==> src/rtl/video_frame_packer.sv <==
// rtl/video_frame_packer.sv - packs the serial video bit stream into words for a ping-pong frame memory
module video_frame_packer #(
  parameter int WORD_W      = 16,
  parameter int FRAME_BITS  = 4800,
  parameter int WORD_ADDR_W = 9
) (
  input  logic                   CLK_40,
  input  logic                   reset,
  input  logic                   data_clk_rising_edge,
  input  logic                   video_data_ready,
  input  logic                   received_bit,
  input  logic                   disp_frame_done,
  input  logic                   frame_abort,
  output logic                   mem_we,
  output logic [WORD_ADDR_W:0]   mem_waddr,
  output logic [WORD_W-1:0]      mem_wdata,
  output logic                   disp_bank,
  output logic                   frame_req,
  output logic                   wr_frame_full,
  output logic                   overflow_err,
  output logic [7:0]             underrun_cnt
);

  localparam int CNT_W = $clog2(FRAME_BITS);
  localparam int POS_W = $clog2(WORD_W);

  typedef enum logic [1:0] {FILLING, FULL, SWAP} state_t;

  state_t                 state, state_nxt;
  logic                   booted;
  logic                   wr_bank;
  logic [CNT_W-1:0]       bit_cnt;
  logic [POS_W-1:0]       bit_pos;
  logic [WORD_ADDR_W-1:0] word_idx;
  logic [WORD_W-1:0]      shift;
  logic                   bit_strobe, abort_take, take_bit, word_done, frame_done;
  logic                   req_nxt;

  assign bit_strobe = data_clk_rising_edge & video_data_ready;
  assign abort_take = frame_abort & (state != SWAP);
  assign take_bit   = bit_strobe & ~wr_frame_full & ~abort_take;
  assign word_done  = take_bit & (bit_pos == POS_W'(WORD_W - 1));
  assign frame_done = take_bit & (bit_cnt == CNT_W'(FRAME_BITS - 1));

  always_ff @(posedge CLK_40 or posedge reset) begin
    if (reset) state <= FILLING;
    else       state <= state_nxt;
  end

  // FULL is entered one cycle after the final write, so a frame_done coinciding
  // with that write is still treated as an underrun.
  always_comb begin
    state_nxt = state;
    req_nxt   = ~booted | abort_take;
    case (state)
      FILLING: if (!abort_take && wr_frame_full) state_nxt = FULL;
      FULL: begin
        if (abort_take)           state_nxt = FILLING;
        else if (disp_frame_done) state_nxt = SWAP;
      end
      SWAP:    state_nxt = FILLING;
      default: state_nxt = FILLING;
    endcase
    if (state_nxt == SWAP) req_nxt = 1'b1;
  end

  always_ff @(posedge CLK_40 or posedge reset) begin
    if (reset) begin
      booted        <= 1'b0;
      frame_req     <= 1'b0;
      mem_we        <= 1'b0;
      mem_waddr     <= '0;
      mem_wdata     <= '0;
      wr_bank       <= 1'b1;
      disp_bank     <= 1'b0;
      bit_cnt       <= '0;
      bit_pos       <= '0;
      word_idx      <= '0;
      shift         <= '0;
      wr_frame_full <= 1'b0;
      overflow_err  <= 1'b0;
      underrun_cnt  <= '0;
    end else begin
      booted    <= 1'b1;
      frame_req <= req_nxt;
      mem_we    <= word_done;
      mem_waddr <= {wr_bank, word_idx};
      if (word_done) mem_wdata <= {shift[WORD_W-2:0], received_bit};

      if (abort_take) begin
        bit_cnt       <= '0;
        bit_pos       <= '0;
        word_idx      <= '0;
        shift         <= '0;
        wr_frame_full <= 1'b0;
      end else if (take_bit) begin
        shift <= {shift[WORD_W-2:0], received_bit};
        if (frame_done) begin
          bit_cnt       <= '0;
          bit_pos       <= '0;
          word_idx      <= '0;
          wr_frame_full <= 1'b1;
        end else begin
          bit_cnt <= bit_cnt + CNT_W'(1);
          if (word_done) begin
            bit_pos  <= '0;
            word_idx <= word_idx + WORD_ADDR_W'(1);
          end else begin
            bit_pos <= bit_pos + POS_W'(1);
          end
        end
      end else if (state == SWAP) begin
        disp_bank     <= wr_bank;
        wr_bank       <= ~wr_bank;
        wr_frame_full <= 1'b0;
      end

      if (bit_strobe && wr_frame_full) overflow_err <= 1'b1;

      // Display rescans its old bank when no complete frame is waiting.
      if (disp_frame_done && state == FILLING && underrun_cnt != 8'hFF)
        underrun_cnt <= underrun_cnt + 8'd1;
    end
  end

endmodule
==> config.mk <==
export PLATFORM = ihp-sg13g2
export DESIGN_NAME = video_frame_packer
export DESIGN_NICKNAME = d
export VERILOG_FILES = /design/src/rtl/video_frame_packer.sv
export SDC_FILE = /design/constraint.sdc
export NUM_CORES = 1
export LEC_CHECK = 0
export BUFFER_PORTS_ARGS = -buffer_cell sg13g2_buf_2
export CORE_AREA = 22 22 140 143
export CTS_CLUSTER_SIZE = 8
export DETAILED_ROUTE_END_ITERATION = 10
export DIE_AREA = 0 0 162 165
export PLACE_DENSITY = 0.71
export RECOVER_POWER = 100
export SLEW_MARGIN = 0
export SYNTH_ARGS = -nofsm -noshare
export SYNTH_HDL_FRONTEND = slang
export SYNTH_SLANG_ARGS = --single-unit
==> constraint.sdc <==
create_clock -name CLK_40 -period 1.9 [get_ports CLK_40]
set_input_delay 0.19 -clock CLK_40 [delete_from_list [all_inputs] [get_ports CLK_40]]
set_output_delay 0.19 -clock CLK_40 [all_outputs]
set_load 0.05 [all_outputs]
==> reports/metrics.csv, run 1 <==
stage,metric,value,unit
route,dr.pass1.iters,4,
critical_path,r2r_slack,360,ps
pwr,power.share.clock,27.5,%
global_route,grt_usage,5.193,%
layout,final_cell_area,7234,µm²
logic_synthesis,post_synth.cell_area_avg,20.78,µm²
logic_synthesis,synthDistinctLibCells,29,
critical_path,path_buf_inv,1,
placement,io_buffers,45,
logic_synthesis,synthTopCellsByArea,"dfrbpq_1, nand2_1, mux2_1",
timing,min_period_over_period,80.80,%
pwr,p_sw_share,18.50,%
critical_path,critPathLaunch,state[0],
critical_path,endpoint,mem_wdata[2],
layout,nNetsFinal,396,
logic_synthesis,synthFlopType,dfrbpq_1,
critical_path,cpMaxStageDelayCell,nand2_1,
cts,cts.clk_slew.worst_paths,30,ps
floorplan,core.rowCount,31,
route,wl_metal2,5658,µm
status,status,"finished, violations left",
pwr,powerDensity,552.3,nW/µm²
cts,cts_max_path_buffers,2,
floorplan,core,13780,µm²
placement,place_ws,492.3,ps
layout,utilization,52.50,%
global_route,overflow,0,
critical_path,required,2120,ps
route,drc_errors,0,
critical_path,crit_chain,nand2b_1 > a21oi_1 > nand2_1 > buf_1 > mux2_1,
route,vias,2277,
pwr,ir_worst_vdd,6.443,mV
floorplan,io_pins,46,
pwr,power.switching,739.0,µW
timing,max_clock_freq,651.4,MHz
placement,place.gp.congestion,0.4651,
critical_path,crit_arrival,1760,ps
pwr,fin_total_pwr,3995,µW
critical_path,crit_family,simple AND/OR/NAND/NOR gates,
timing,slew_violations,0,
cts,cts_inserted_buffers,17,
route,wl_metal4,139,µm
route,wl_metal3,3639,µm
logic_synthesis,seq_area_frac_synth,64.71,%
route,wl_per_cell,23.65,µm
cts,cts_tree,built,
global_route,antenna_found_initial,0,
pwr,internal_power,3256,µW
critical_path,worstSetupStartpointType,register,
logic_synthesis,synth_common_cells,"dfrbpq_1, nand2_1, nor2_1, a21oi_1, xor2_1",
logic_synthesis,yosysWarnings,1,
layout,fillers,784,
logic_synthesis,synth_top_area_cell,dfrbpq_1,
timing,drv_fanout,1,
timing,slew-limit-headroom,85.31,%
layout,drive_above_1_share,5.764,%
critical_path,worst-r2r-cell-count,5,
pwr,p_comb_share,8.1,%
critical_path,timing.rr.start,state[0],
logic_synthesis,netlist_instances,306,
placement,dp_hpwl,7105,µm
timing,finalSetupViolCount,0,
critical_path,cp_max_fo,8,
timing,worst_pin_slew,368.4,ps
timing,period_needed,1535,ps
logic_synthesis,synth_nets,313,
logic_synthesis,yosys_register_bits,84,
placement,placed_area,6868,µm²
logic_synthesis,synth_area,6359,µm²
route,drt-total-wl,9437,µm
route,vias_per_cell,5.707,
route,antenna_left,0,
timing,rsz0062_at_grt,false,
floorplan,dieArea,26730,µm²
timing,setup_slack,364.8,ps
pwr,pwr-share-seq,64.5,%
pwr,leakagePower,0.4394,µW
cts,clk_latency,340,ps
global_route,grt_pass1_wl,15480,µm
critical_path,reg2reg_to,mem_wdata[2],
floorplan,initial_core_util,46.15,%
logic_synthesis,synth_most_common_cell,dfrbpq_1,
layout,syn_to_final_growth,13.75,%
cts,cts_root_buffer,buf_4,
critical_path,slowest_delay,340,ps
status,violations,max-fanout violations,
critical_path,critical_path_depth,5,
timing,final-hold-violation-count,0,
run,max-cap-violations,0,
floorplan,taps,0,
worst_hold_path,min-delay-path-class,input port to register,
layout,n_antenna_cell,0,
route,first_iter_violations,99,
floorplan,chipHeight,165,µm
floorplan,die_x,162,µm
logic_synthesis,synth_top_area_share,64.71,%
critical_path,endpoint_kind,register,
timing,tns,0,ps
timing,fin_skew,6.851,ps
cts,cts_sinks,84,
global_route,grt_pass1_vias,2424,
global_route,grt_start_max_net_pins,17,
cts,htree_levels,4,
critical_path,crit_type,register to register,
## metrics by stage
step           hold slack (ps)  std cells
2_1_floorplan            193.0        306
3_3_place_gp             199.3        369
3_5_place_dp             203.3        369
4_1_cts                  23.31        399
5_1_grt                  16.19        399
6_report                 39.33        399
## routing by layer
metal,GRT usage [%],up-vias,share of wire [%]
Metal3,7.226,35,39
Metal1,-,1264,-
Metal5,0,-,0
Metal4,0.01745,0,1.5
Metal2,14.50,978,60
## registers in the layout, summed over array words and instances, names as in the netlist
signal / count
mem_wdata: 16
shift: 15
bit_cnt: 13
mem_waddr: 10
word_idx: 9
underrun_cnt: 8
bit_pos: 4
state: 2
booted: 1
disp_bank: 1
frame_req: 1
mem_we: 1
overflow_err: 1
wr_bank: 1
wr_frame_full: 1
## power groups by stage
stage	Clock, µW	Sequential, µW	Combinational (µW)
detailed placement	0	2600	347
floorplan	0	2740	103
global placement	0	2600	343
global route	1190	2590	350
finish	1100	2580	322
CTS	1120	2580	349
## cells in the final DEF, fill, tap and decap left out
cell and n:
dfrbpq_1 84, buf_1 67, nand2_1 47, nor2_1 34, a21oi_1 23, inv_1 20
xor2_1 19, mux2_1 16, buf_8 16, nand3_1 13, xnor2_1 11, nand4_1 10
nor3_1 7, buf_2 6, nand2b_1 4, nor2b_1 4, and3_1 3, and2_1 3
o21ai_1 3, nand3b_1 2, nor4_1 1, and4_1 1, or3_1 1, a21o_1 1
tiehi 1, buf_4 1, dlygate4sd3_1 1
## timing repair
item                      4_1_cts  5_1_grt
hold endpoints to repair        1        0
resized for setup               0        0
setup buffers                   0        0
hold buffers                    1        0
## logic make-up (layout without fill, tap and decap cells)
logic type / after synthesis / after routing / synth area share (%)
and+or+nand+nor: 130 / 130 / 17.35
muxes: 16 / 16 / 4.565
xor gates and xnor gates: 30 / 30 / 6.847
AOI/OAI and AO/OA: 27 / 27 / 3.994
DFF: 84 / 84 / 64.71
other: 1 / 1 / 0.1141
buffers and inverters: 18 / 111 / 2.425
## worst min-delay path, delay by kind of cell
kind | cells | cell delay, ps
buffers and inverters | 1 | 70
AND/OR/NAND/NOR | 2 | 80
## cell type report
cell class                 instances  area (µm²)  area share, %
tie                                1       7.258         0.1003
sequential                        84        4115          56.88
inverter                           8       43.55         0.6020
clock inverter                    12       65.32         0.9029
clock buffer                      17       391.9          5.418
timing repair buffer              74       557.0          7.700
multi-input combinational        203        2054          28.39
## worst min-delay path by stage
stage	slack [ps]	cells past startpoint	startpoint	to
after floorplan	190	0	word_idx[4]	mem_waddr[4]
after global placement	200	0	word_idx[4]	mem_waddr[4]
after detailed placement	200	0	word_idx[4]	mem_waddr[4]
after CTS	20	3	data_clk_rising_edge	overflow_err
after global routing	20	2	received_bit	mem_wdata[0]
final	40	3	data_clk_rising_edge	overflow_err
(Power assumes the default switching activity.)
==> run 2: changes to the inputs <==
==> constraint.sdc (replaced) <==
create_clock -name CLK_40 -period 1.4 [get_ports CLK_40]
set_input_delay 0.14 -clock CLK_40 [delete_from_list [all_inputs] [get_ports CLK_40]]
set_output_delay 0.14 -clock CLK_40 [all_outputs]
set_load 0.05 [all_outputs]
==> run 2 against run 1 <==
The run still ends with max-fanout violations unresolved. Sequential share of layout area down 1.0 points. Final area up 1.9%. Clock power up 36%. Critical path depth up 3. Global-route usage down 0.052 points. Register-to-register slack worse by 200 ps. Critical endpoint is now bit_cnt[5]. Largest power group unchanged. Highest routed layer unchanged.
==> reports/metrics.csv, run 2 (synthesized netlist as in run 1, its figures left out) <==
stage,metric,value,unit,change
global_route,grt_usage,5.141,%,was 5.193%
placement,dp_hpwl,6931,µm,was 7105 µm
placement,io_buffers,45,,unchanged
layout,regMostFlops,mem_wdata,,unchanged
cts,cts_sinks,84,,unchanged
cts,cts_root_buffer,buf_4,,unchanged
route,vias,2319,,"was 2,277"
floorplan,die_x,162,µm,unchanged
cts,cts_inserted_buffers,17,,unchanged
cts,clk_latency,340,ps,about the same
cts,cts_tree,built,,unchanged
floorplan,core.rowCount,31,,unchanged
timing,rsz0062_at_grt,false,,unchanged
timing,slew-limit-headroom,87.75,%,was 85.31%
layout,mostFrequentLayoutCells,"dfrbpq_1, buf_1, nand2_1",,unchanged
route,drt-total-wl,9318,µm,was 9437 µm
timing,drv_fanout,1,,unchanged
global_route,grt_start_max_net_pins,17,,unchanged
floorplan,chipHeight,165,µm,unchanged
placement,place.gp.congestion,0.4687,,was 0.4651
layout,utilization,53.47,%,was 52.50%
pwr,powerDensity,737.8,nW/µm²,was 552.3 nW/µm²
route,wl_per_cell,22.89,µm,was 23.65 µm
layout,final_common_cell,dfrbpq_1,,unchanged
timing,worst_pin_slew,307.1,ps,was 368.4 ps
status,status,"finished, violations left",,unchanged
timing,finalSetupViolCount,0,,unchanged
timing,final-hold-violation-count,0,,unchanged
layout,reg.largest.list,"mem_wdata (16), shift (15), bit_cnt (13)",,unchanged
layout,n_antenna_cell,0,,unchanged
timing,tns,0,ps,unchanged
layout,register_area,4115,µm²,unchanged
route,first_iter_violations,84,,was 99
global_route,overflow,0,,unchanged
route,drc_errors,0,,unchanged
worst_hold_path,min-delay-path-class,input port to register,,unchanged
layout,largest_reg_flops,16,,unchanged
status,violations,max-fanout violations,,unchanged
route,dr.pass1.iters,4,,unchanged
run,max-cap-violations,0,,unchanged
layout,drive_above_1_share,6.880,%,was 5.764%
critical_path,endpoint_kind,register,,unchanged
cts,cts_max_path_buffers,2,,unchanged
layout,multiInputGateArea,2079,µm²,was 2054 µm²
critical_path,required,1620,ps,was 2120 ps
timing,slew_violations,0,,unchanged
floorplan,core,13780,µm²,unchanged
cts,htree_levels,4,,unchanged
global_route,grt_pass1_wl,15290,µm,"was 15,480 µm"
global_route,grt_pass1_vias,2425,,"was 2,424"
route,vias_per_cell,5.698,,was 5.707
pwr,ir_worst_vdd,9.589,mV,was 6.443 mV
pwr,fin_total_pwr,5436,µW,was 3995 µW
timing,fin_skew,3.363,ps,was 6.851 ps
layout,fillers,744,,was 784
layout,nNetsFinal,404,,was 396
timing,max_clock_freq,779.2,MHz,
timing,period_needed,1283,ps,
floorplan,dieArea,26730,µm²,unchanged
floorplan,taps,0,,unchanged
layout,syn_to_final_growth,15.86,%,was 13.75%
pwr,leakagePower,0.4397,µW,was 0.4394 µW
timing,min_period_over_period,91.67,%,
route,antenna_left,0,,unchanged
critical_path,crit_type,input port to register,,was register to register
floorplan,io_pins,46,,unchanged
critical_path,worstSetupStartpointType,input port,,was register
cts,cts.clk_slew.worst_paths,30,ps,about the same
critical_path,cp_max_fo,5,,was 8
critical_path,crit_arrival,1500,ps,was 1760 ps
floorplan,initial_core_util,46.15,%,unchanged
global_route,antenna_found_initial,0,,unchanged
## run 2: metal layers
metal,track usage [%],up-vias,routed length [µm]
Metal1,-,1282,-
Metal2,13.86,1025,5496
Metal3,7.540,12,3789
Metal4,0,0,32
Metal5,0,-,0
## run 2: worst paths after layout
path,startpoint,end,slack (ps),depth (start not counted)
setup reg to reg,wr_frame_full,bit_cnt[5],160,6
min in group asynchronous,reset,bit_pos[0],170,2
setup / recovery,data_clk_rising_edge,bit_cnt[5],120,8
max in group asynchronous,reset,word_idx[1],710,4
hold / removal,disp_frame_done,state[1],30,3
hold reg to reg,word_idx[4],mem_waddr[4],210,0
## run 2: power breakdown
| part | switching [µW] | internal (µW) |
|---|---|---|
| combinational | 321 | 122 |
| sequential | 75.8 | 3420 |
| clock | 614 | 887 |
## run 2: final cells by class
cell class / instances / area share [%]
sequential: 84 / 55.85
multi-input combinational: 203 / 28.22
timing repair buffer: 82 / 9.037
clock buffer: 17 / 5.319
clock inverter: 12 / 0.8865
inverter: 8 / 0.5910
tie: 1 / 0.09850
## run 2: per-stage QoR
| stage | worst slack (ps) | cells | cell area [µm²] | hold slack, ps |
|---|---|---|---|---|
| floorplan | 235.6 | 306 | 6361 | 193.0 |
| global placement | 201.6 | 373 | 6927 | 201.8 |
| detailed placement | 181.2 | 373 | 6927 | 197.9 |
| CTS | 166.5 | 407 | 7466 | 13.98 |
| global route | 39.79 | 407 | 7368 | 1.101 |
| finish | 116.6 | 407 | 7368 | 26.35 |
## run 2: timing repair
item,4_1_cts,5_1_grt
endpoints found under the hold margin,4,0
gates resized for setup,0,0
hold buffers,5,0
setup buffers,0,0
endpoints found under the setup margin,0,0
## run 2: worst max-delay path, stage by stage
cell and delay (ps):
dlygate4sd3_1 340, buf_1 90, nand3b_1 260, buf_1 150, nor2_1 170, nand4_1 170
xor2_1 130, nor2_1 50
==> run 3: changes to the inputs <==
--- a/config.mk
+++ b/config.mk
@@ -12,6 +12,7 @@
 export DIE_AREA = 0 0 162 165
 export PLACE_DENSITY = 0.71
 export RECOVER_POWER = 100
+export SETUP_SLACK_MARGIN = 0.3
 export SLEW_MARGIN = 0
 export SYNTH_ARGS = -nofsm -noshare
 export SYNTH_HDL_FRONTEND = slang
==> run 3 against run 2 <==
The flow still finishes with violations (max-fanout violations). Total power rose by 0.58%. Critical endpoint is now word_idx[3]. Die area unchanged. Global-route usage grew 0.13 points. Routed wire length is 8.2% higher. Sequential power barely moved. Highest routed layer unchanged. Clock skew up 0.55 ps. Sequential cell count did not move.
==> reports/metrics.csv, run 3 (synthesized netlist as in run 1, its figures left out) <==
stage,metric,value,unit,change
route,antenna_left,0,,unchanged
timing,tns,0,ps,unchanged
critical_path,crit_arrival,1400,ps,was 1500 ps
timing,max_clock_freq,844.2,MHz,was 779.2 MHz
layout,register_area,4126,µm²,was 4115 µm²
timing,drv_fanout,1,,unchanged
worst_hold_path,min-delay-path-class,input port to register,,unchanged
cts,cts_sinks,84,,unchanged
layout,syn_to_final_growth,20.80,%,was 15.86%
timing,slew-limit-headroom,90.15,%,was 87.75%
layout,drive_above_1_share,11.24,%,was 6.880%
floorplan,chipHeight,165,µm,unchanged
cts,cts_tree,built,,unchanged
floorplan,die_x,162,µm,unchanged
floorplan,core.rowCount,31,,unchanged
timing,final-hold-violation-count,0,,unchanged
global_route,overflow,0,,unchanged
global_route,grt_usage,5.272,%,was 5.141%
timing,min_period_over_period,84.61,%,was 91.67%
timing,setup_slack,215.5,ps,was 116.6 ps
cts,htree_levels,4,,unchanged
route,wl_per_cell,23.12,µm,was 22.89 µm
placement,place_ws,191.0,ps,was 181.2 ps
timing,whs,22.17,ps,was 26.35 ps
layout,multiInputGateArea,2092,µm²,was 2079 µm²
layout,final_common_cell,buf_1,,was dfrbpq_1
route,first_iter_violations,114,,was 84
route,vias,2472,,"was 2,319"
run,max-cap-violations,0,,unchanged
layout,largest_reg_flops,16,,unchanged
cts,cts_inserted_buffers,17,,unchanged
cts,clk_latency,330,ps,was 340 ps
floorplan,dieArea,26730,µm²,unchanged
layout,nNetsFinal,433,,was 404
timing,slew_violations,0,,unchanged
critical_path,cp_max_fo,7,,was 5
route,vias_per_cell,5.670,,was 5.698
status,violations,max-fanout violations,,unchanged
cts,cts.clk_slew.worst_paths,30,ps,about the same
critical_path,required,1610,ps,was 1620 ps
global_route,grt_start_max_net_pins,17,,unchanged
timing,fin_skew,3.911,ps,was 3.363 ps
placement,place.gp.congestion,0.4732,,was 0.4687
global_route,grt_pass1_wl,15750,µm,"was 15,290 µm"
layout,mostFrequentLayoutCells,"buf_1, dfrbpq_1, nand2_1",,"was dfrbpq_1, buf_1, nand2_1"
layout,n_antenna_cell,0,,unchanged
timing,period_needed,1185,ps,was 1283 ps
route,drt-total-wl,10080,µm,was 9318 µm
cts,cts_root_buffer,buf_4,,unchanged
timing,finalSetupViolCount,0,,unchanged
status,status,"finished, violations left",,unchanged
floorplan,core,13780,µm²,unchanged
cts,cts_max_path_buffers,2,,unchanged
placement,io_buffers,45,,unchanged
floorplan,taps,0,,unchanged
critical_path,r2r_slack,220,ps,was 160 ps
critical_path,worstSetupStartpointType,register,,was input port
pwr,ir_worst_vdd,20.40,mV,was 9.589 mV
floorplan,io_pins,46,,unchanged
placement,dp_hpwl,7238,µm,was 6931 µm
timing,worst_pin_slew,246.9,ps,was 307.1 ps
layout,regMostFlops,mem_wdata,,unchanged
global_route,antenna_found_initial,0,,unchanged
timing,rsz0062_at_grt,true,,was false
pwr,powerDensity,711.7,nW/µm²,was 737.8 nW/µm²
route,dr.pass1.iters,4,,unchanged
floorplan,initial_core_util,46.15,%,unchanged
pwr,leakagePower,0.4217,µW,was 0.4397 µW
critical_path,endpoint_kind,register,,unchanged
layout,fillers,740,,was 744
route,drc_errors,0,,unchanged
layout,reg.largest.list,"mem_wdata (16), shift (15), bit_cnt (13)",,unchanged
global_route,grt_pass1_vias,2541,,"was 2,425"
critical_path,crit_type,register to register,,was input port to register
[run 3: cell types whose count changed in the layout (fill, tap and decap cells not counted), sizes merged]
cell / previous run / this run
buf: 94 / 124
dlygate4sd3: 5 / 4
[run 3: final cells by class]
| class | instances | share of cell area, % |
|---|---|---|
| clock buffer | 17 | 5.102 |
| tie | 1 | 0.09447 |
| multi-input combinational | 203 | 27.23 |
| timing repair buffer | 111 | 12.45 |
| sequential | 84 | 53.71 |
| clock inverter | 12 | 0.8503 |
| inverter | 8 | 0.5668 |
[run 3: repair_timing]
action,CTS,global route
pin swaps,5,14
hold endpoints to repair,4,1
endpoints found under the setup margin,44,55
hold buffers,3,1
gates resized for setup,9,26
gates cloned,0,0
setup buffers,10,15
[run 3: metal layers]
| layer | global-route usage, % | up-vias | routed length, µm | part of all wire (%) |
|---|---|---|---|---|
| Metal2 | 14.03 | 1106 | 5869 | 58 |
| Metal1 | - | 1337 | - | - |
| Metal4 | 0 | 0 | 165 | 1.6 |
| Metal5 | 0 | - | 0 | 0 |
| Metal3 | 7.866 | 29 | 4048 | 40 |
[run 3: final timing paths]
path | startpoint | to | cells after the start
max | state[0] | word_idx[3] | 7
min | disp_frame_done | state[0] | 4
max reg2reg | state[0] | word_idx[3] | 7
min reg2reg | word_idx[4] | mem_waddr[4] | 0
max in group asynchronous | reset | mem_waddr[3] | 4
min in group asynchronous | reset | mem_wdata[4] | 3
[run 3: critical path, cell delays in order, from the launching register on]
cell and delay, ps:
dfrbpq_1 230, nand2b_1 140, a21oi_1 180, buf_8 130
buf_1 70, nand4_1 130, xor2_1 130, nor2_1 60
[run 3: report_power, final]
group | switching [µW] | total [µW] | internal [µW]
combinational | 332 | 468 | 136
clock | 614 | 1500 | 887
sequential | 77.5 | 3500 | 3420
[run 3: metrics by stage]
step	total power (µW)	cell area, µm²	instances	util (%)
5_1_grt	5652	7682	436	55.75
6_report	5468	7682	436	55.75
2_1_floorplan	3849	6365	306	-
3_3_place_gp	3998	6944	378	50.39
3_5_place_dp	4011	6944	378	50.39
4_1_cts	5528	7555	420	54.83
